File: config.mk
export PLATFORM = ihp-sg13g2
export DESIGN_NAME = mem_access_stage
export DESIGN_NICKNAME = d
export VERILOG_FILES = /design/src/rtl/mem_access_stage.sv
export SDC_FILE = /design/constraint.sdc
export NUM_CORES = 1
export LEC_CHECK = 0
export ABC_CLOCK_PERIOD_IN_PS = 1500
export BUFFER_PORTS_ARGS = -buffer_cell sg13g2_buf_2
export CORE_ASPECT_RATIO = 1.25
export CORE_UTILIZATION = 50
export DETAILED_ROUTE_END_ITERATION = 8
export MAX_ROUTING_LAYER = Metal4
export PLACE_DENSITY_LB_ADDON = 0.25
export SYNTH_ARGS = -nofsm -noshare
export SYNTH_HDL_FRONTEND = slang
export SYNTH_SLANG_ARGS = --single-unit
File: constraint.sdc
create_clock -name clk -period 1.5 [get_ports clk]
set_input_delay 0.3 -clock clk [delete_from_list [all_inputs] [get_ports clk]]
set_output_delay 0.3 -clock clk [all_outputs]
set_load 0.02 [all_outputs]
File: src/rtl/mem_access_stage.sv
// Pipeline memory stage: passes ALU results through, runs loads/stores over a
// req/ack data bus, extends load data and drives the registered writeback triple.
module mem_access_stage #(
  parameter int ADDR_W = 32,
  parameter int DATA_W = 32
) (
  input  logic              clk,
  input  logic              rst,
  input  logic              ex_valid,
  input  logic              ex_wreg,
  input  logic [4:0]        ex_waddr,
  input  logic [DATA_W-1:0] ex_alu_result,
  input  logic [3:0]        ex_mem_op,
  input  logic [DATA_W-1:0] ex_store_data,
  output logic              mem_stall_req,
  output logic              dbus_req,
  output logic              dbus_we,
  output logic [ADDR_W-1:0] dbus_addr,
  output logic [3:0]        dbus_be,
  output logic [DATA_W-1:0] dbus_wdata,
  input  logic              dbus_ack,
  input  logic [DATA_W-1:0] dbus_rdata,
  output logic              misalign_exc,
  output logic              wb_we,
  output logic [4:0]        wb_addr,
  output logic [DATA_W-1:0] wb_data
);

  // Bus handshake: dbus_req rises with every dbus_* field valid and all of
  // them stay frozen until the edge that samples dbus_ack high; that edge
  // ends the access. dbus_ack while no request is open is ignored.

  localparam logic [3:0] OP_LB  = 4'd1;
  localparam logic [3:0] OP_LBU = 4'd2;
  localparam logic [3:0] OP_LH  = 4'd3;
  localparam logic [3:0] OP_LHU = 4'd4;
  localparam logic [3:0] OP_LW  = 4'd5;
  localparam logic [3:0] OP_SB  = 4'd6;
  localparam logic [3:0] OP_SH  = 4'd7;
  localparam logic [3:0] OP_SW  = 4'd8;

  typedef enum logic {S_IDLE = 1'b0, S_BUS = 1'b1} state_t;

  state_t r_state;
  state_t w_next;

  logic [3:0]        r_op;
  logic              r_wreg;
  logic [4:0]        r_waddr;
  logic [1:0]        r_off;

  logic              w_is_load;
  logic              w_is_store;
  logic              w_is_mem;
  logic              w_sz_b;
  logic              w_sz_h;
  logic              w_sz_w;
  logic [1:0]        w_off;
  logic              w_misalign;
  logic [3:0]        w_be;
  logic [DATA_W-1:0] w_wdata;
  logic [7:0]        w_lane_b;
  logic [15:0]       w_lane_h;
  logic [DATA_W-1:0] w_load_data;
  logic              r_is_load;

  assign w_off      = ex_alu_result[1:0];
  assign w_is_load  = (ex_mem_op >= OP_LB) && (ex_mem_op <= OP_LW);
  assign w_is_store = (ex_mem_op >= OP_SB) && (ex_mem_op <= OP_SW);
  assign w_is_mem   = w_is_load || w_is_store;
  assign w_sz_b     = (ex_mem_op == OP_LB) || (ex_mem_op == OP_LBU) || (ex_mem_op == OP_SB);
  assign w_sz_h     = (ex_mem_op == OP_LH) || (ex_mem_op == OP_LHU) || (ex_mem_op == OP_SH);
  assign w_sz_w     = (ex_mem_op == OP_LW) || (ex_mem_op == OP_SW);
  assign w_misalign = (w_sz_h && w_off[0]) || (w_sz_w && (w_off != 2'b00));

  assign mem_stall_req = (r_state == S_BUS);
  assign r_is_load     = (r_op >= OP_LB) && (r_op <= OP_LW);

  // Lane enables and lane-replicated store data for the access being issued.
  always_comb begin
    w_be    = 4'b0000;
    w_wdata = ex_store_data;
    if (w_sz_b) begin
      w_be    = 4'b0001 << w_off;
      w_wdata = {4{ex_store_data[7:0]}};
    end else if (w_sz_h) begin
      w_be    = w_off[1] ? 4'b1100 : 4'b0011;
      w_wdata = {2{ex_store_data[15:0]}};
    end else if (w_sz_w) begin
      w_be    = 4'b1111;
    end
  end

  // Little-endian lane select and extension for the outstanding load.
  always_comb begin
    w_lane_b = dbus_rdata[7:0];
    case (r_off)
      2'd0: w_lane_b = dbus_rdata[7:0];
      2'd1: w_lane_b = dbus_rdata[15:8];
      2'd2: w_lane_b = dbus_rdata[23:16];
      2'd3: w_lane_b = dbus_rdata[31:24];
      default: w_lane_b = dbus_rdata[7:0];
    endcase
    w_lane_h = r_off[1] ? dbus_rdata[31:16] : dbus_rdata[15:0];
    w_load_data = dbus_rdata;
    case (r_op)
      OP_LB:   w_load_data = {{24{w_lane_b[7]}}, w_lane_b};
      OP_LBU:  w_load_data = {24'd0, w_lane_b};
      OP_LH:   w_load_data = {{16{w_lane_h[15]}}, w_lane_h};
      OP_LHU:  w_load_data = {16'd0, w_lane_h};
      default: w_load_data = dbus_rdata;
    endcase
  end

  always_comb begin
    w_next = r_state;
    case (r_state)
      S_IDLE:  if (ex_valid && w_is_mem && !w_misalign) w_next = S_BUS;
      S_BUS:   if (dbus_ack) w_next = S_IDLE;
      default: w_next = S_IDLE;
    endcase
  end

  always_ff @(posedge clk) begin
    if (rst) r_state <= S_IDLE;
    else     r_state <= w_next;
  end

  always_ff @(posedge clk) begin
    if (rst) begin
      dbus_req     <= 1'b0;
      dbus_we      <= 1'b0;
      dbus_addr    <= '0;
      dbus_be      <= 4'b0000;
      dbus_wdata   <= '0;
      misalign_exc <= 1'b0;
      wb_we        <= 1'b0;
      wb_addr      <= 5'd0;
      wb_data      <= '0;
      r_op         <= 4'd0;
      r_wreg       <= 1'b0;
      r_waddr      <= 5'd0;
      r_off        <= 2'd0;
    end else begin
      wb_we        <= 1'b0;
      misalign_exc <= 1'b0;
      case (r_state)
        S_IDLE: begin
          if (ex_valid) begin
            if (!w_is_mem) begin
              wb_we   <= ex_wreg;
              wb_addr <= ex_waddr;
              wb_data <= ex_alu_result;
            end else if (w_misalign) begin
              misalign_exc <= 1'b1;
            end else begin
              dbus_req   <= 1'b1;
              dbus_we    <= w_is_store;
              dbus_addr  <= {ex_alu_result[ADDR_W-1:2], 2'b00};
              dbus_be    <= w_be;
              dbus_wdata <= w_wdata;
              r_op       <= ex_mem_op;
              r_wreg     <= ex_wreg;
              r_waddr    <= ex_waddr;
              r_off      <= w_off;
            end
          end
        end
        S_BUS: begin
          if (dbus_ack) begin
            dbus_req <= 1'b0;
            if (r_is_load) begin
              wb_we   <= r_wreg;
              wb_addr <= r_waddr;
              wb_data <= w_load_data;
            end
          end
        end
        default: ;
      endcase
    end
  end

endmodule

File: ihp-sg13g2_excerpts/config.mk
# Some lines of ihp-sg13g2/config.mk
# The design's config.mk overrides what is set with ?=.
export DONT_USE_CELLS += \
sg13g2_lgcp_1 \
sg13g2_sighold \
sg13g2_slgcp_1 \
sg13g2_dfrbp_2
export IO_PLACER_V ?= Metal2
export IO_PLACER_H ?= Metal3
export MIN_ROUTING_LAYER    ?= Metal2
export MAX_ROUTING_LAYER    ?= Metal5
File: ihp-sg13g2_excerpts/tech.lef
# Some lines of ihp-sg13g2/lef/sg13g2_tech.lef
LAYER Metal2
  TYPE ROUTING ;
  DIRECTION VERTICAL ;
  PITCH 0.48 ;
  WIDTH 0.20 ;
END Metal2
LAYER Metal3
  TYPE ROUTING ;
  DIRECTION HORIZONTAL ;
  PITCH 0.42 ;
  WIDTH 0.20 ;
END Metal3
LAYER Metal4
  TYPE ROUTING ;
  DIRECTION VERTICAL ;
  PITCH 0.48 ;
  WIDTH 0.20 ;
END Metal4
LAYER Metal5
  TYPE ROUTING ;
  DIRECTION HORIZONTAL ;
  PITCH 0.42 ;
  WIDTH 0.20 ;
END Metal5
# Some lines of ihp-sg13g2/lef/sg13g2_stdcell.lef
SITE CoreSite
  CLASS CORE ;
  SIZE 0.48 BY 3.78 ;
END CoreSite
File: ihp-sg13g2_excerpts/setRC.tcl
# Some lines of ihp-sg13g2/setRC.tcl
# kohm/um and pF/um, for estimates until the routed wires are extracted.
set_layer_rc -layer Metal2 -resistance 2.53519E-03 -capacitance 1.69121E-04
set_layer_rc -layer Metal3 -resistance 1.54329E-03 -capacitance 1.82832E-04
set_layer_rc -layer Metal4 -resistance 6.31424E-04 -capacitance 1.66454E-04
set_layer_rc -layer Metal5 -resistance 6.84051E-04 -capacitance 8.57431E-05
set_wire_rc -signal -resistance 2.07259E-03 -capacitance 1.73072E-04
set_wire_rc -clock -resistance 2.48603E-03 -capacitance 1.44812E-04
File: ihp-sg13g2_excerpts/cells.lib
/* An excerpt, not the whole library; the values are those that the flow read. Cells: for some kinds
   of gate, the type with the most total area after synthesis of the first run. Some cells of the
   worst setup path after layout of the first run are included. Delay tables are given for some arcs
   of that path. The other tables are samples, cut to their first index points. Other cells,
   attributes and tables are omitted. */
/* ihp-sg13g2/lib/sg13g2_stdcell_typ_1p20V_25C.lib */
library (sg13g2_stdcell_typ_1p20V_25C) {
  delay_model : table_lookup;
  capacitive_load_unit (1,pf);
  leakage_power_unit : "1pW";
  time_unit : "1ns";
  voltage_unit : "1V";
  nom_temperature : 25;
  nom_voltage : 1.2;
  operating_conditions (sg13g2_stdcell_typ_1p20V_25C) {
    process : 1;
    temperature : 25;
    voltage : 1.2;
  }
  lu_table_template (TIMING_DELAY_7x7ds1) {
    variable_1 : input_net_transition;
    variable_2 : total_output_net_capacitance;
  }
  power_lut_template (passive_POWER_7x1ds1) {
    variable_1 : input_transition_time;
  }
  cell (sg13g2_a21oi_1) {
    area : 9.072;
    cell_leakage_power : 114.477;
    pin (Y) {
      direction : "output";
      function : "!((A1*A2)+B1)";
    }
    pin (A1) {
      direction : "input";
      capacitance : 0.00301392;
    }
    pin (A2) {
      direction : "input";
      capacitance : 0.00304949;
    }
    pin (B1) {
      direction : "input";
      capacitance : 0.00287829;
    }
  }
  cell (sg13g2_dfrbpq_1) {
    area : 48.9888;
    cell_leakage_power : 510.516;
    pin (Q) {
      direction : "output";
      function : "IQ";
      timing () {
        related_pin : "CLK";
        timing_sense : non_unate;
        timing_type : rising_edge;
        cell_fall (TIMING_DELAY_7x7ds1) {
          index_1 ("0.0186, 0.0966, 0.174, 0.3294, 0.6408, 1.263, 2.5074");
          index_2 ("0.001, 0.0234, 0.039, 0.0648, 0.108, 0.18, 0.3");
          values ( \
            "0.154285, 0.209118, 0.243731, 0.300859, 0.396453, 0.555453, 0.820278", \
            "0.191894, 0.246853, 0.281603, 0.338701, 0.434144, 0.593605, 0.857955", \
            "0.217177, 0.272107, 0.306819, 0.363899, 0.459339, 0.618299, 0.883161", \
            "0.253708, 0.308658, 0.343414, 0.400468, 0.495945, 0.654813, 0.919667", \
            "0.304544, 0.359502, 0.394272, 0.451322, 0.546755, 0.705678, 0.97054", \
            "0.373717, 0.428682, 0.463415, 0.520528, 0.615938, 0.774976, 1.03977", \
            "0.460282, 0.51517, 0.549932, 0.607023, 0.702482, 0.861511, 1.12629" \
          );
        }
      }
    }
    pin (CLK) {
      direction : "input";
      capacitance : 0.00276968;
      internal_power () {
        rise_power (passive_POWER_7x1ds1) {
          index_1 ("0.0186, 0.0966");
          values ( \
            "0.0110468, 0.0106605" \
          );
        }
      }
    }
    pin (D) {
      direction : "input";
      capacitance : 0.00141962;
    }
    pin (RESET_B) {
      direction : "input";
      capacitance : 0.00508666;
    }
    ff (IQ,IQN) {
      clear : "RESET_B'";
      clocked_on : "CLK";
      next_state : "D";
    }
  }
  cell (sg13g2_mux2_1) {
    area : 18.144;
    cell_leakage_power : 246.339;
    pin (X) {
      direction : "output";
      function : "(!S*A0)+(S*A1)";
    }
    pin (A0) {
      direction : "input";
      capacitance : 0.00278055;
    }
    pin (A1) {
      direction : "input";
      capacitance : 0.00288461;
    }
    pin (S) {
      direction : "input";
      capacitance : 0.00505031;
    }
  }
  cell (sg13g2_nand3b_1) {
    area : 12.7008;
    pin (Y) {
      direction : "output";
      function : "!(!A_N*B*C)";
      timing () {
        related_pin : "C";
        timing_sense : negative_unate;
        timing_type : combinational;
        cell_fall (TIMING_DELAY_7x7ds1) {
          index_1 ("0.0186, 0.0966, 0.174, 0.3294, 0.6408, 1.263, 2.5074");
          index_2 ("0.001, 0.0234, 0.039, 0.0648, 0.108, 0.18, 0.3");
          values ( \
            "0.0602347, 0.196311, 0.289526, 0.443685, 0.701302, 1.13078, 1.84671", \
            "0.0852217, 0.226951, 0.320666, 0.475036, 0.733121, 1.16292, 1.87931", \
            "0.10193, 0.253028, 0.347963, 0.502714, 0.761096, 1.19073, 1.90678", \
            "0.125252, 0.297875, 0.3982, 0.556315, 0.81563, 1.24579, 1.96327", \
            "0.156048, 0.372453, 0.48493, 0.655241, 0.923731, 1.35708, 2.07363", \
            "0.194118, 0.488339, 0.623842, 0.820704, 1.115, 1.57035, 2.29791", \
            "0.252543, 0.653643, 0.835225, 1.07949, 1.42691, 1.93549, 2.71271" \
          );
        }
      }
    }
    pin (A_N) {
      direction : "input";
      capacitance : 0.00222256;
    }
    pin (B) {
      direction : "input";
      capacitance : 0.00297309;
    }
    pin (C) {
      direction : "input";
      capacitance : 0.00298984;
    }
  }
  cell (sg13g2_o21ai_1) {
    area : 9.072;
    cell_leakage_power : 126.64;
    pin (Y) {
      direction : "output";
      function : "!((A1+A2)*B1)";
      timing () {
        related_pin : "A1";
        timing_sense : negative_unate;
        timing_type : combinational;
        cell_fall (TIMING_DELAY_7x7ds1) {
          index_1 ("0.0186, 0.0966, 0.174, 0.3294, 0.6408, 1.263, 2.5074");
          index_2 ("0.001, 0.0234, 0.039, 0.0648, 0.108, 0.18, 0.3");
          values ( \
            "0.0463427, 0.141384, 0.206096, 0.312835, 0.491527, 0.788969, 1.28459", \
            "0.0732122, 0.176555, 0.241735, 0.348663, 0.527427, 0.824863, 1.32033", \
            "0.089886, 0.206298, 0.274053, 0.382101, 0.560917, 0.858647, 1.35448", \
            "0.11147, 0.254549, 0.329951, 0.444608, 0.626838, 0.925009, 1.42063", \
            "0.137592, 0.328458, 0.419869, 0.550991, 0.749079, 1.05726, 1.55546", \
            "0.166737, 0.433131, 0.552685, 0.716619, 0.949946, 1.29328, 1.81636", \
            "0.199399, 0.565233, 0.732938, 0.954609, 1.25187, 1.66783, 2.264" \
          );
        }
      }
    }
    pin (A1) {
      direction : "input";
      capacitance : 0.00337155;
    }
    pin (A2) {
      direction : "input";
      capacitance : 0.0033406;
    }
    pin (B1) {
      direction : "input";
      capacitance : 0.00320963;
    }
  }
}
Yosys cells after proc, flatten, opt, wreduce, memory -nomap -nowiden
Index checks and enable logic that the tools add are counted.
{ "word_totals": {"out_inout_bits": 110, "word_cells": 100, "reg_bits": 120} }
{ "classes": {"n_reduce_logical": 21, "muxes": 33, "eq_ne": 21, "magnitude_cmp": 6, "bitwise": 4, "shifts": 1} }
{ "op_table": {"columns": ["op", "count"], "rows": [
  ["2-to-1 mux 32 bit", 6],
  ["case mux 32 bit (4 select lines)", 1],
  ["case mux 32 bit (2 select lines)", 1],
  ["case mux 8 bit (4 select lines)", 1],
  ["equality test 4 x 3 -> 1 bit (second input constant)", 5],
  ["2-to-1 mux 5 bit", 4],
  ["equality test 4 x 2 -> 1 bit (second input constant)", 4],
  ["2-to-1 mux 16 bit", 1],
  ["2-to-1 mux 4 bit", 4],
  ["AND reduction 4 bit", 3],
  ["2-to-1 mux 1 bit", 11],
  ["inequality test 2 bit (second input constant)", 5],
  ["case mux 5 bit (2 select lines)", 1],
  ["equality test 4 x 1 -> 1 bit (second input constant)", 2],
  ["greater-or-equal comparator 4 x 1 -> 1 bit (second input constant)", 2],
  ["less-or-equal comparator 4 x 3 -> 1 bit (second input constant)", 2],
  ["logical AND 1 bit", 7],
  ["logical OR 1 bit", 7],
  ["case mux 1 bit (2 select lines)", 3],
  ["equality test 2 bit (second input constant)", 2],
  ["equality test 4 bit (second input constant)", 1],
  ["greater-or-equal comparator 4 x 3 -> 1 bit (second input constant)", 1],
  ["less-or-equal comparator 4 bit (second input constant)", 1],
  ["inverter 1 bit", 4],
  ["7 further kinds", 7]
]} }

Longest topological paths before layout
Gate-level depths: netlist of the first run.
{ "logic_depth": {"depth_word": 9, "ltp_mapped": 9} }

Least setup slack after synthesis of the first run
Ideal clock, no wire load.
{ "synth_timing": {"path_type": "input-to-reg", "from": "input port ex_mem_op[2]", "to": "register dbus_wdata[24]", "arrival_time_ns": 1.223, "slack_ns": 0.158, "setup_ns": 0.118, "cell_stages": 9, "t_required_ns": 1.382, "cell_sequence": "buf_16 nor3_2 xnor2_1 nor2b_2 buf_8 nand2_2 buf_8 buf_16 mux2_1"} }
{ "synth_between": {"elab_chain_cells": 7} }
{ "synth_lines": {"columns": ["element", "line", "source"], "rows": [
  ["start, declared", "13", "input logic [3:0] ex_mem_op,"],
  ["parallel branches: the longest is 7 deep, another holds greater-or-equal comparator 4 x 1 -> 1 bit", null, null],
  ["end signal, assigned", "161", "dbus_wdata <= w_wdata;"],
  ["end, declared", "20", "output logic [DATA_W-1:0] dbus_wdata,"]
]} }
Parallel ways; which one is timed is not known.
A chain may end at the register's enable or synchronous reset.

Worst setup path in the final report of the first run
{ "layout_timing": {"from": "register r_op[1]", "to": "register wb_data[28]"} }
{ "layout_between": {"elab_chain_cells": 5} }
{ "layout_lines": {"columns": ["element", "line", "source"], "rows": [
  ["start, declared", "47", "logic [3:0] r_op;"],
  ["start signal, assigned", "162", "r_op <= ex_mem_op;"],
  ["equality test 4 x 3 -> 1 bit (tied with other cells)", "106", "case (r_op)"],
  ["case mux 32 bit (4 select lines)", "106", null],
  ["2-to-1 mux 32 bit", "172", "if (r_is_load) begin"],
  ["2-to-1 mux 32 bit", "170", "if (dbus_ack) begin"],
  ["case mux 32 bit (2 select lines)", "147", "case (r_state)"],
  ["end signal, assigned", "153", "wb_data <= ex_alu_result;"],
  ["end signal, assigned", "175", "wb_data <= w_load_data;"],
  ["end, declared", "26", "output logic [DATA_W-1:0] wb_data"]
]} }
Parallel ways exist; a longest one is shown, timed or not. The select of a mux whose other input is x is not followed.

Use of the excerpt's cells after synthesis of the first run
{ "synth_cells_by_type": {"columns": ["cell_type", "count", "area_um2"], "rows": [
  ["dfrbpq_1", 120, 5878.7],
  ["o21ai_1", 136, 1233.8],
  ["a21oi_1", 90, 816.5],
  ["mux2_1", 35, 635.0],
  ["nand3b_1", 37, 469.9],
  ["other types (32)", 371, 3668.4],
  ["all cells", 789, 12702.3]
]} }

Slew, load and delay along the final worst setup path of the first run
Extracted parasitics: loads include the wires, and delays are computed at the effective capacitance, not at the whole load.
{ "layout_path_start": {"path_type": "reg-to-reg", "launch_clock_arrival_ns": 0.3586} }
{ "layout_path_arcs": {"columns": ["cell_type", "pins", "edges", "wire_delay_in_ns", "input_slew_ns", "fanout", "load_cap_pF", "arc_delay_ns", "out_arrival_ns"], "rows": [
  ["dfrbpq_1", "CLK->Q", "rise->fall", 0.0000, 0.0232, 8, 0.0356, 0.2380, 0.5966],
  ["o21ai_1", "A2->Y", "fall->rise", 0.0005, 0.1143, 2, 0.0074, 0.1407, 0.7378],
  ["nand3b_1", "C->Y", "rise->fall", 0.0000, 0.1204, 6, 0.0281, 0.2629, 1.0008],
  ["buf_2", "A->X", "fall->fall", 0.0004, 0.2510, 7, 0.0291, 0.1789, 1.1800],
  ["buf_1", "A->X", "fall->fall", 0.0001, 0.0623, 7, 0.0292, 0.1399, 1.3201],
  ["a221oi_1", "B1->Y", "fall->rise", 0.0001, 0.0963, 1, 0.0112, 0.2143, 1.5345],
  ["o21ai_1", "A1->Y", "rise->fall", 0.0002, 0.1998, 1, 0.0028, 0.1032, 1.6379]
]} }
{ "layout_path_end": {"arrival_time_ns": 1.6380, "t_required_ns": 1.7346, "slack_ns": 0.0966} }

==> impl_metrics.json, run 1 <==
{
  "antenna_cells": 0,
  "hold_path.class": "primary input to flop",
  "cts_root_buf": "buf_8",
  "synth_top_area_cell": "dfrbpq_1",
  "drive_gt1_share_pct": 25.65,
  "fin_setup_tns_ns": 0,
  "dieArea_um2": 37860,
  "post-place-ws_ns": -0.2573,
  "portBuffers": 217,
  "clk_path_buf_depth": 3,
  "fill_cells": 1179,
  "grt_max_degree": 17,
  "cts_sinks": 120,
  "critPathLaunch": "r_op[1]$_SDFFE_PP0P_",
  "synth_seq_area_share_pct": 46.28,
  "ctsResizeCount": 0,
  "grt_pass1_vias": 7401,
  "final.min_clock_period_ns": 1.403,
  "r2r_setup_slack_ns": 0.1,
  "synth_area_leaders": "dfrbpq_1, o21ai_1, a21oi_1",
  "r2r_cells": 6,
  "route.vias.total": 7296,
  "routed-wl-metal4_um": 1797,
  "powerDensity_nw_per_um2": 597.1,
  "violations": "max-fanout violations",
  "die_x_um": 177.6,
  "initialDrtViolationCount": 429,
  "start_kind": "flop",
  "yosys_warnings": 1,
  "synth_most_common_cell": "o21ai_1",
  "fanout_violations": 1,
  "ir_worst_vdd_v": 0.01644,
  "vias_per_cell": 5.884,
  "nNetsFinal": 1344,
  "tightest_slew_ns": 0.3519,
  "overflow": 0,
  "rsz0062_at_grt": "false",
  "critPathRequiredTime_ns": 1.73,
  "grt_antenna_before_repair": 0,
  "die_y_um": 213.2,
  "grt_pass1_wl_um": 51210,
  "hold_viol_final": 0,
  "wl_um": 34000,
  "post-route-period-util_pct": 93.56,
  "metal2_length_um": 17460,
  "final-setup-viol-count": 0,
  "critical_path_peak_fanout": 8,
  "total_power_mw": 10.40,
  "post-route-util_pct": 70.48,
  "finalWeightedCongestion": 0.7004,
  "netlist.area_leader.share_pct": 46.28,
  "multi_input_area_um2": 5786,
  "cts-hold-fix-buffers": 0,
  "synth-seq-cells": 120,
  "tap-cell-count": 0,
  "path_class": "flop to flop",
  "synthFlopType": "dfrbpq_1",
  "drcViolationCount": 0,
  "wl_metal3_um": 14730,
  "cts_made_buffers": 49,
  "seq_area_um2": 5879,
  "drtAntennaViolNets": 0,
  "drt-wirelength-per-cell_um": 27.42,
  "initial_core_util_pct": 51.42,
  "fin_ws_ns": 0.09661,
  "synth_area_per_cell_um2": 16.10,
  "drv_slew": 0,
  "max_freq_ghz": 0.7126,
  "grt_usage_pct": 16.42,
  "worstReg2RegEnd": "wb_data[28]$_SDFFE_PP0P_",
  "area_delta_synth_final_pct": 37.08,
  "synthTopCellsByCount": "o21ai_1, dfrbpq_1, a21oi_1",
  "dp_hpwl_um": 27720,
  "cp-endpoint": "wb_data[28]$_SDFFE_PP0P_",
  "core_um2": 24700,
  "drv_cap": 0,
  "dr.pass1.iters": 5,
  "cp-end-kind": "flop",
  "cts_max_level": 5,
  "cp_data_arrival_time_ns": 1.64,
  "cts_tree": "done",
  "fin_skew_ns": 0.008050,
  "clock_latency_ns": 0.37,
  "cts.clk_slew.worst_paths_ns": 0.02,
  "io_pins": 220,
  "p_leak_nw": 578.0,
  "slew_headroom_pct": 85.97,
  "holdWs_ns": 0.1224,
  "cts_setup_buffers": 0,
  "r2r-start": "r_op[1]$_SDFFE_PP0P_",
  "syn_inst": 789,
  "ys_types": 37,
  "status": "finished with violations",
  "netlist_area_um2": 12700,
  "num_rows": 46
}
## kinds of logic after synthesis
| group | synth area share [%] |
|---|---|
| AND/OR/NAND/NOR | 20.00 |
| AO/OA/AOI/OAI | 20.18 |
| flip-flops | 46.28 |
| buffers and inverters | 8.085 |
| multiplexers | 4.999 |
| XOR/XNOR | 0.3428 |
| other | 0.1143 |
## power breakdown
group          internal, mW  switching (mW)  total [mW]
Sequential             4.61          0.0833        4.70
Combinational         0.523           0.734        1.26
Clock                  3.17            1.27        4.44
## layout make-up
type	count	share of cell area, %
multi-input combinational	567	33.23
inverter	10	0.3334
timing repair buffer	364	18.70
clock inverter	8	0.2501
tie	122	5.085
sequential	120	33.76
clock buffer	49	8.638
## placed cells by master (no fill, tap or decap), drive strengths merged, types with 18 or more instances in the layout
master  Yosys  routed
tiehi       1     120
nand3b     37      37
a21oi      91      91
a221oi     24      24
and2       21      21
inv        10      18
nor3       41      41
nor2b      33      33
nor2       28      28
mux2       35      35
o21ai     136     136
nand3      61      61
dfrbpq    120     120
buf        89     413
nor4       20      20
## sequential cells by signal, indices dropped and copies added, names as in the netlist
signal	flops
dbus_wdata	32
wb_data	32
dbus_addr	30
r_waddr	5
wb_addr	5
dbus_be	4
r_op	4
r_off	2
dbus_req	1
dbus_we	1
mem_stall_req	1
misalign_exc	1
r_wreg	1
wb_we	1
## critical path: stages (launching register included)
cell	delay, ns
dfrbpq_1	0.24
o21ai_1	0.14
nand3b_1	0.26
buf_2	0.18
buf_1	0.14
a221oi_1	0.21
o21ai_1	0.10
## per-layer routing
layer,GRT usage (%),part of all wire (%),up-vias
Metal5,-,0,-
Metal4,0.7097,5.3,0
Metal3,17.98,43,248
Metal2,30.14,51,3320
Metal1,-,-,3728
## worst min path at each step
stage / from / endpoint / slack [ns] / cells past startpoint
after global placement: dbus_be[3]$_SDFFE_PP0P_ / dbus_be[3]$_SDFFE_PP0P_ / 0.28 / 2
after global routing: ex_alu_result[31] / dbus_addr[31]$_SDFFE_PP0P_ / 0.1 / 3
final: rst / dbus_req$_SDFFE_PP0P_ / 0.12 / 2
after CTS: ex_alu_result[31] / dbus_addr[31]$_SDFFE_PP0P_ / 0.1 / 3
after detailed placement: wb_data[21]$_SDFFE_PP0P_ / wb_data[21]$_SDFFE_PP0P_ / 0.29 / 2
after floorplan: r_waddr[0]$_SDFFE_PP0P_ / r_waddr[0]$_SDFFE_PP0P_ / 0.28 / 2
## metrics by stage
stage                     instances  cell area [µm²]
after global placement         1179            15830
after floorplan                 909            13570
after detailed placement       1183            15860
final                          1240            17410
after CTS                      1240            17410
after global routing           1240            17410
No activity file was read; power rests on OpenSTA's default activity.
==> run 2: changes to the inputs <==
Settings changed: CORE_ASPECT_RATIO 1.25 to default.
==> run 2 against run 1 <==
Against the previous run: the flow still finishes with violations (max-fanout violations); via count is 1.4% higher; power is 0.21% higher; sequential power hardly changed; global-route usage hardly changed; sequential cell count stayed put; die area is 0.18% lower; critical endpoint is now mem_stall_req.
==> impl_metrics.json, run 2 (synthesized netlist as in run 1, its figures left out) <==
{
  "powerDensity_nw_per_um2": 600.1,
  "crit_chain": "buf_1, buf_1, buf_2",
  "cpMaxStageDelayCell": "dfrbpq_1",
  "vias_per_cell": 6.044,
  "seq_area_um2": 5879,
  "r2r_cells": 7,
  "rsz0062_at_grt": "false",
  "cts.clk_slew.worst_paths_ns": 0.02,
  "wl_um": 34130,
  "tightest_slew_ns": 0.3778,
  "ir_worst_vdd_v": 0.008836,
  "path_depth": 3,
  "fin_ws_ns": 0.08631,
  "drt-wirelength-per-cell_um": 27.88,
  "r2r-start": "mem_stall_req$_SDFF_PP0_",
  "nNetsFinal": 1328,
  "r2r_setup_slack_ns": 0.09,
  "final.min_clock_period_ns": 1.414,
  "critPathRequiredTime_ns": 1.20,
  "cts_root_buf": "buf_8",
  "dp_hpwl_um": 27180,
  "tap-cell-count": 0,
  "drv_cap": 0,
  "antenna_cells": 0,
  "fin_skew_ns": 0.006360,
  "dieArea_um2": 37790,
  "die_x_um": 194.4,
  "reg_top3": "dbus_wdata (32), wb_data (32), dbus_addr (30)",
  "cts_sinks": 120,
  "final-setup-viol-count": 0,
  "max_freq_ghz": 0.7074,
  "path_class": "flop to output port",
  "p_leak_nw": 566.1,
  "drtAntennaViolNets": 0,
  "grt_max_degree": 17,
  "metal2_length_um": 17600,
  "core_um2": 24620,
  "cts_tree": "done",
  "critical_path.top_delay_family": "buffers and inverters",
  "hold_viol_final": 0,
  "num_rows": 41,
  "grt_pass1_vias": 7383,
  "wl_metal3_um": 15120,
  "fanout_violations": 1,
  "route.vias.total": 7398,
  "clk_path_buf_depth": 3,
  "grt_pass1_wl_um": 51040,
  "dr.pass1.iters": 5,
  "post-route-period-util_pct": 94.25,
  "slowest_delay_ns": 0.25,
  "drv_slew": 0,
  "start_kind": "flop",
  "violations": "max-fanout violations",
  "overflow": 0,
  "hold_path_end": "r_op[0]$_SDFFE_PP0P_",
  "status": "finished with violations",
  "total_power_mw": 10.42,
  "cts_max_level": 5,
  "multi_input_area_um2": 5786,
  "grt_usage_pct": 16.45,
  "holdWs_ns": 0.1090,
  "drcViolationCount": 0,
  "worstReg2RegEnd": "wb_data[27]$_SDFFE_PP0P_",
  "portBuffers": 217,
  "initial_core_util_pct": 51.59,
  "fill_cells": 1229,
  "most-common-layout-cells": "buf_2, o21ai_1, dfrbpq_1, tiehi, a21oi_1",
  "cp_data_arrival_time_ns": 1.11,
  "post-place-ws_ns": -0.03755,
  "crit_buf_inv": 3,
  "hold_start": "rst",
  "io_pins": 220,
  "routed-wl-metal4_um": 1401,
  "cts-hold-fix-buffers": 0,
  "path_common_cell": "buf_1",
  "cts_made_buffers": 49,
  "cp-end-kind": "output port",
  "mostFrequentLayoutCell": "buf_2",
  "hold_path.class": "primary input to flop",
  "slew_headroom_pct": 84.93,
  "hold_depth": 2,
  "critical_path_peak_fanout": 8,
  "die_y_um": 194.4,
  "drive_gt1_share_pct": 26.47,
  "finalWeightedCongestion": 0.6693,
  "initialDrtViolationCount": 495,
  "grt_antenna_before_repair": 0,
  "clock_latency_ns": 0.37,
  "area_delta_synth_final_pct": 36.69
}
==> run 2: changes by cell type in the layout (fill, tap and decap cells not counted) <==
| cell | change |
|---|---|
| buf_4 | +5 |
| buf_2 | -1 |
| buf_1 | -22 |
| buf_8 | +2 |
==> run 2: how the worst max path moves through the flow <==
stage	start	to	slack (ns)
after CTS	mem_stall_req$_SDFF_PP0_	wb_data[0]$_SDFFE_PP0P_	0.05
after floorplan	ex_mem_op[2]	dbus_wdata[24]$_SDFFE_PP0P_	0.16
after global placement	ex_mem_op[0]	wb_data[3]$_SDFFE_PP0P_	0.02
after detailed placement	ex_mem_op[0]	dbus_addr[11]$_SDFFE_PP0P_	-0.04
final	mem_stall_req$_SDFF_PP0_	mem_stall_req	0.09
after global routing	mem_stall_req$_SDFF_PP0_	mem_stall_req	0.0007
==> run 2: repair_timing <==
| item | in CTS | in global routing |
|---|---|---|
| endpoints found under the setup margin | 0 | 12 |
| resized for setup | 0 | 1 |
| setup buffers | 0 | 1 |
==> run 2: area by class of cell <==
cell class | instances | area share, %
Sequential cell | 120 | 33.86
Multi-Input combinational cell | 567 | 33.32
Timing Repair Buffer | 348 | 18.47
Clock buffer | 49 | 8.663
Tie cell | 122 | 5.099
Inverter | 10 | 0.3344
Clock inverter | 8 | 0.2508
==> run 2: metal layers <==
| metal | vias to the layer above | global-route usage (%) | part of all wire (%) |
|---|---|---|---|
| Metal4 | 0 | 0.2010 | 4.1 |
| Metal1 | 3700 | - | - |
| Metal2 | 3431 | 29.99 | 52 |
| Metal5 | - | - | 0 |
| Metal3 | 267 | 18.59 | 44 |
==> run 2: where the power goes <==
part	total [mW]	switching (mW)	internal [mW]
Clock	4.46	1.29	3.17
Combinational	1.26	0.737	0.527
Sequential	4.69	0.0814	4.61
==> run 2: metrics by stage <==
step / util, % / cells / cell area, µm² / TNS (ns)
final: 70.52 / 1224 / 17360 / 0
after global routing: 70.52 / 1224 / 17360 / 0
after CTS: 70.47 / 1223 / 17350 / 0
after detailed placement: 64.18 / 1166 / 15800 / -0.5183
after global placement: 64.18 / 1166 / 15800 / 0
after floorplan: - / 909 / 13570 / 0
==> run 3: changes to the inputs <==
Settings changed: PLACE_DENSITY_LB_ADDON 0.25 to 0.15, SLEW_MARGIN from default to 15.
==> run 3 against run 2 <==
Against the previous run: the run still ends with max-fanout violations unresolved; fmax up 1.4%; cell area increased by 0.37%; cell count increased by 0.98%; sequential power about the same; die area did not move; sequential cell count did not move; global-route usage is 0.080 points lower; highest routed layer unchanged.
==> impl_metrics.json, run 3 (synthesized netlist as in run 1, its figures left out) <==
{
  "hold_start": "ex_waddr[3]",
  "cts_root_buf": "buf_8",
  "total_power_mw": 10.41,
  "cts_made_buffers": 49,
  "postPlaceCellArea_um2": 15880,
  "die_x_um": 194.4,
  "grt_usage_pct": 16.38,
  "routed-wl-metal4_um": 1097,
  "mostFrequentLayoutCell": "buf_2",
  "slowest_delay_ns": 0.21,
  "final.min_clock_period_ns": 1.394,
  "ir_worst_vdd_v": 0.01961,
  "finalWeightedCongestion": 0.6779,
  "io_pins": 220,
  "antenna_cells": 0,
  "cp_data_arrival_time_ns": 1.09,
  "hold_path_end": "r_waddr[3]$_SDFFE_PP0P_",
  "ctsResizeCount": 0,
  "max_freq_ghz": 0.7174,
  "fanout_violations": 1,
  "powerDensity_nw_per_um2": 597.2,
  "clk_path_buf_depth": 3,
  "cts_tree": "done",
  "final_area_um2": 17430,
  "p_leak_nw": 570.4,
  "vias_per_cell": 5.857,
  "core_um2": 24620,
  "r2r-start": "r_op[1]$_SDFFE_PP0P_",
  "slew_headroom_pct": 82.95,
  "drtAntennaViolNets": 0,
  "drive_gt1_share_pct": 25.08,
  "post-route-period-util_pct": 92.93,
  "cp-end-kind": "output port",
  "grt_pass1_vias": 7448,
  "r2r_setup_slack_ns": 0.15,
  "initialDrtViolationCount": 525,
  "route.vias.total": 7239,
  "cts_sinks": 120,
  "portBuffers": 217,
  "final-setup-viol-count": 0,
  "area_delta_synth_final_pct": 37.19,
  "dp_hpwl_um": 27370,
  "metal2_length_um": 17590,
  "initial_core_util_pct": 51.59,
  "drv_slew": 0,
  "nNetsFinal": 1340,
  "hold_path.class": "primary input to flop",
  "dieArea_um2": 37790,
  "drcViolationCount": 0,
  "hold_viol_final": 0,
  "wl_um": 33890,
  "reg_top3": "dbus_wdata (32), wb_data (32), dbus_addr (30)",
  "critical_path_peak_fanout": 8,
  "hold_depth": 3,
  "clock_latency_ns": 0.37,
  "grt_pass1_wl_um": 50590,
  "wl_metal3_um": 15200,
  "crit_chain": "buf_1, buf_1, buf_2",
  "overflow": 0,
  "critPathRequiredTime_ns": 1.20,
  "grt_antenna_before_repair": 0,
  "status": "finished with violations",
  "cts-hold-fix-buffers": 0,
  "die_y_um": 194.4,
  "dr.pass1.iters": 4,
  "path_common_cell": "buf_1",
  "cts_setup_buffers": 0,
  "cts_max_level": 5,
  "path_class": "flop to output port",
  "most-common-layout-cells": "buf_2, o21ai_1, dfrbpq_1, tiehi, buf_1",
  "num_rows": 41,
  "start_kind": "flop",
  "drv_cap": 0,
  "fin_skew_ns": 0.007213,
  "grt_max_degree": 17,
  "r2r_cells": 6,
  "violations": "max-fanout violations",
  "tightest_slew_ns": 0.4274,
  "cpMaxStageDelayCell": "buf_1",
  "drt-wirelength-per-cell_um": 27.42,
  "tap-cell-count": 0,
  "worstReg2RegEnd": "wb_data[5]$_SDFFE_PP0P_",
  "cts.clk_slew.worst_paths_ns": 0.02,
  "rsz0062_at_grt": "false"
}
==> run 3: cell count changes in the layout (fill, tap and decap cells not counted), sizes merged <==
| cell | before | now |
|---|---|---|
| buf | 397 | 409 |
==> run 3: stage by stage <==
stage	util (%)	std cells	setup WS [ns]	TNS, ns	hold slack [ns]
after floorplan	-	909	0.1585	0	0.2842
after global placement	64.49	1179	0.02425	0	0.2817
after detailed placement	64.49	1179	-0.01085	-0.02451	0.2848
after CTS	70.78	1236	0.08740	0	0.1022
after global routing	70.78	1236	0.02821	0	0.09413
final	70.78	1236	0.1061	0	0.1202
==> run 3: worst max-delay path by stage <==
stage | startpoint | end | slack (ns) | cells past startpoint
2_1_floorplan | ex_mem_op[2] | dbus_wdata[24]$_SDFFE_PP0P_ | 0.16 | 9
3_3_place_gp | ex_mem_op[3] | dbus_wdata[30]$_SDFFE_PP0P_ | 0.02 | 8
3_5_place_dp | ex_mem_op[3] | dbus_wdata[28]$_SDFFE_PP0P_ | -0.01 | 8
4_1_cts | mem_stall_req$_SDFF_PP0_ | mem_stall_req | 0.09 | 3
5_1_grt | mem_stall_req$_SDFF_PP0_ | mem_stall_req | 0.03 | 3
6_report | mem_stall_req$_SDFF_PP0_ | mem_stall_req | 0.11 | 3
==> run 3: report_power, final <==
part	internal (mW)	total [mW]	switching [mW]
Clock	3.17	4.45	1.28
Sequential	4.61	4.69	0.0796
Combinational	0.525	1.26	0.736
Total	8.31	10.4	2.10
==> run 3: routing by layer <==
layer   share of wire (%)  global-route usage, %  vias up
Metal2                 52                  29.55     3322
Metal1                  -                      -     3722
Metal3                 45                  18.89      195
Metal4                3.2                      0        0
Metal5                  0                      -        -
==> run 3: area by class of cell <==
type                            count  area, µm²
Multi-Input combinational cell    567       5782
Sequential cell                   120       5879
Fill cell                        1196       7196
Clock inverter                      8      43.55
Inverter                           10      58.06
Clock buffer                       49       1504
Timing Repair Buffer              360       3275
Tie cell                          122      885.4
==> run 3: critical path: cells and delay by family (launching register included) <==
kind | cells | cell delay (ns)
buffers and inverters | 3 | 0.53
flip-flops | 1 | 0.20
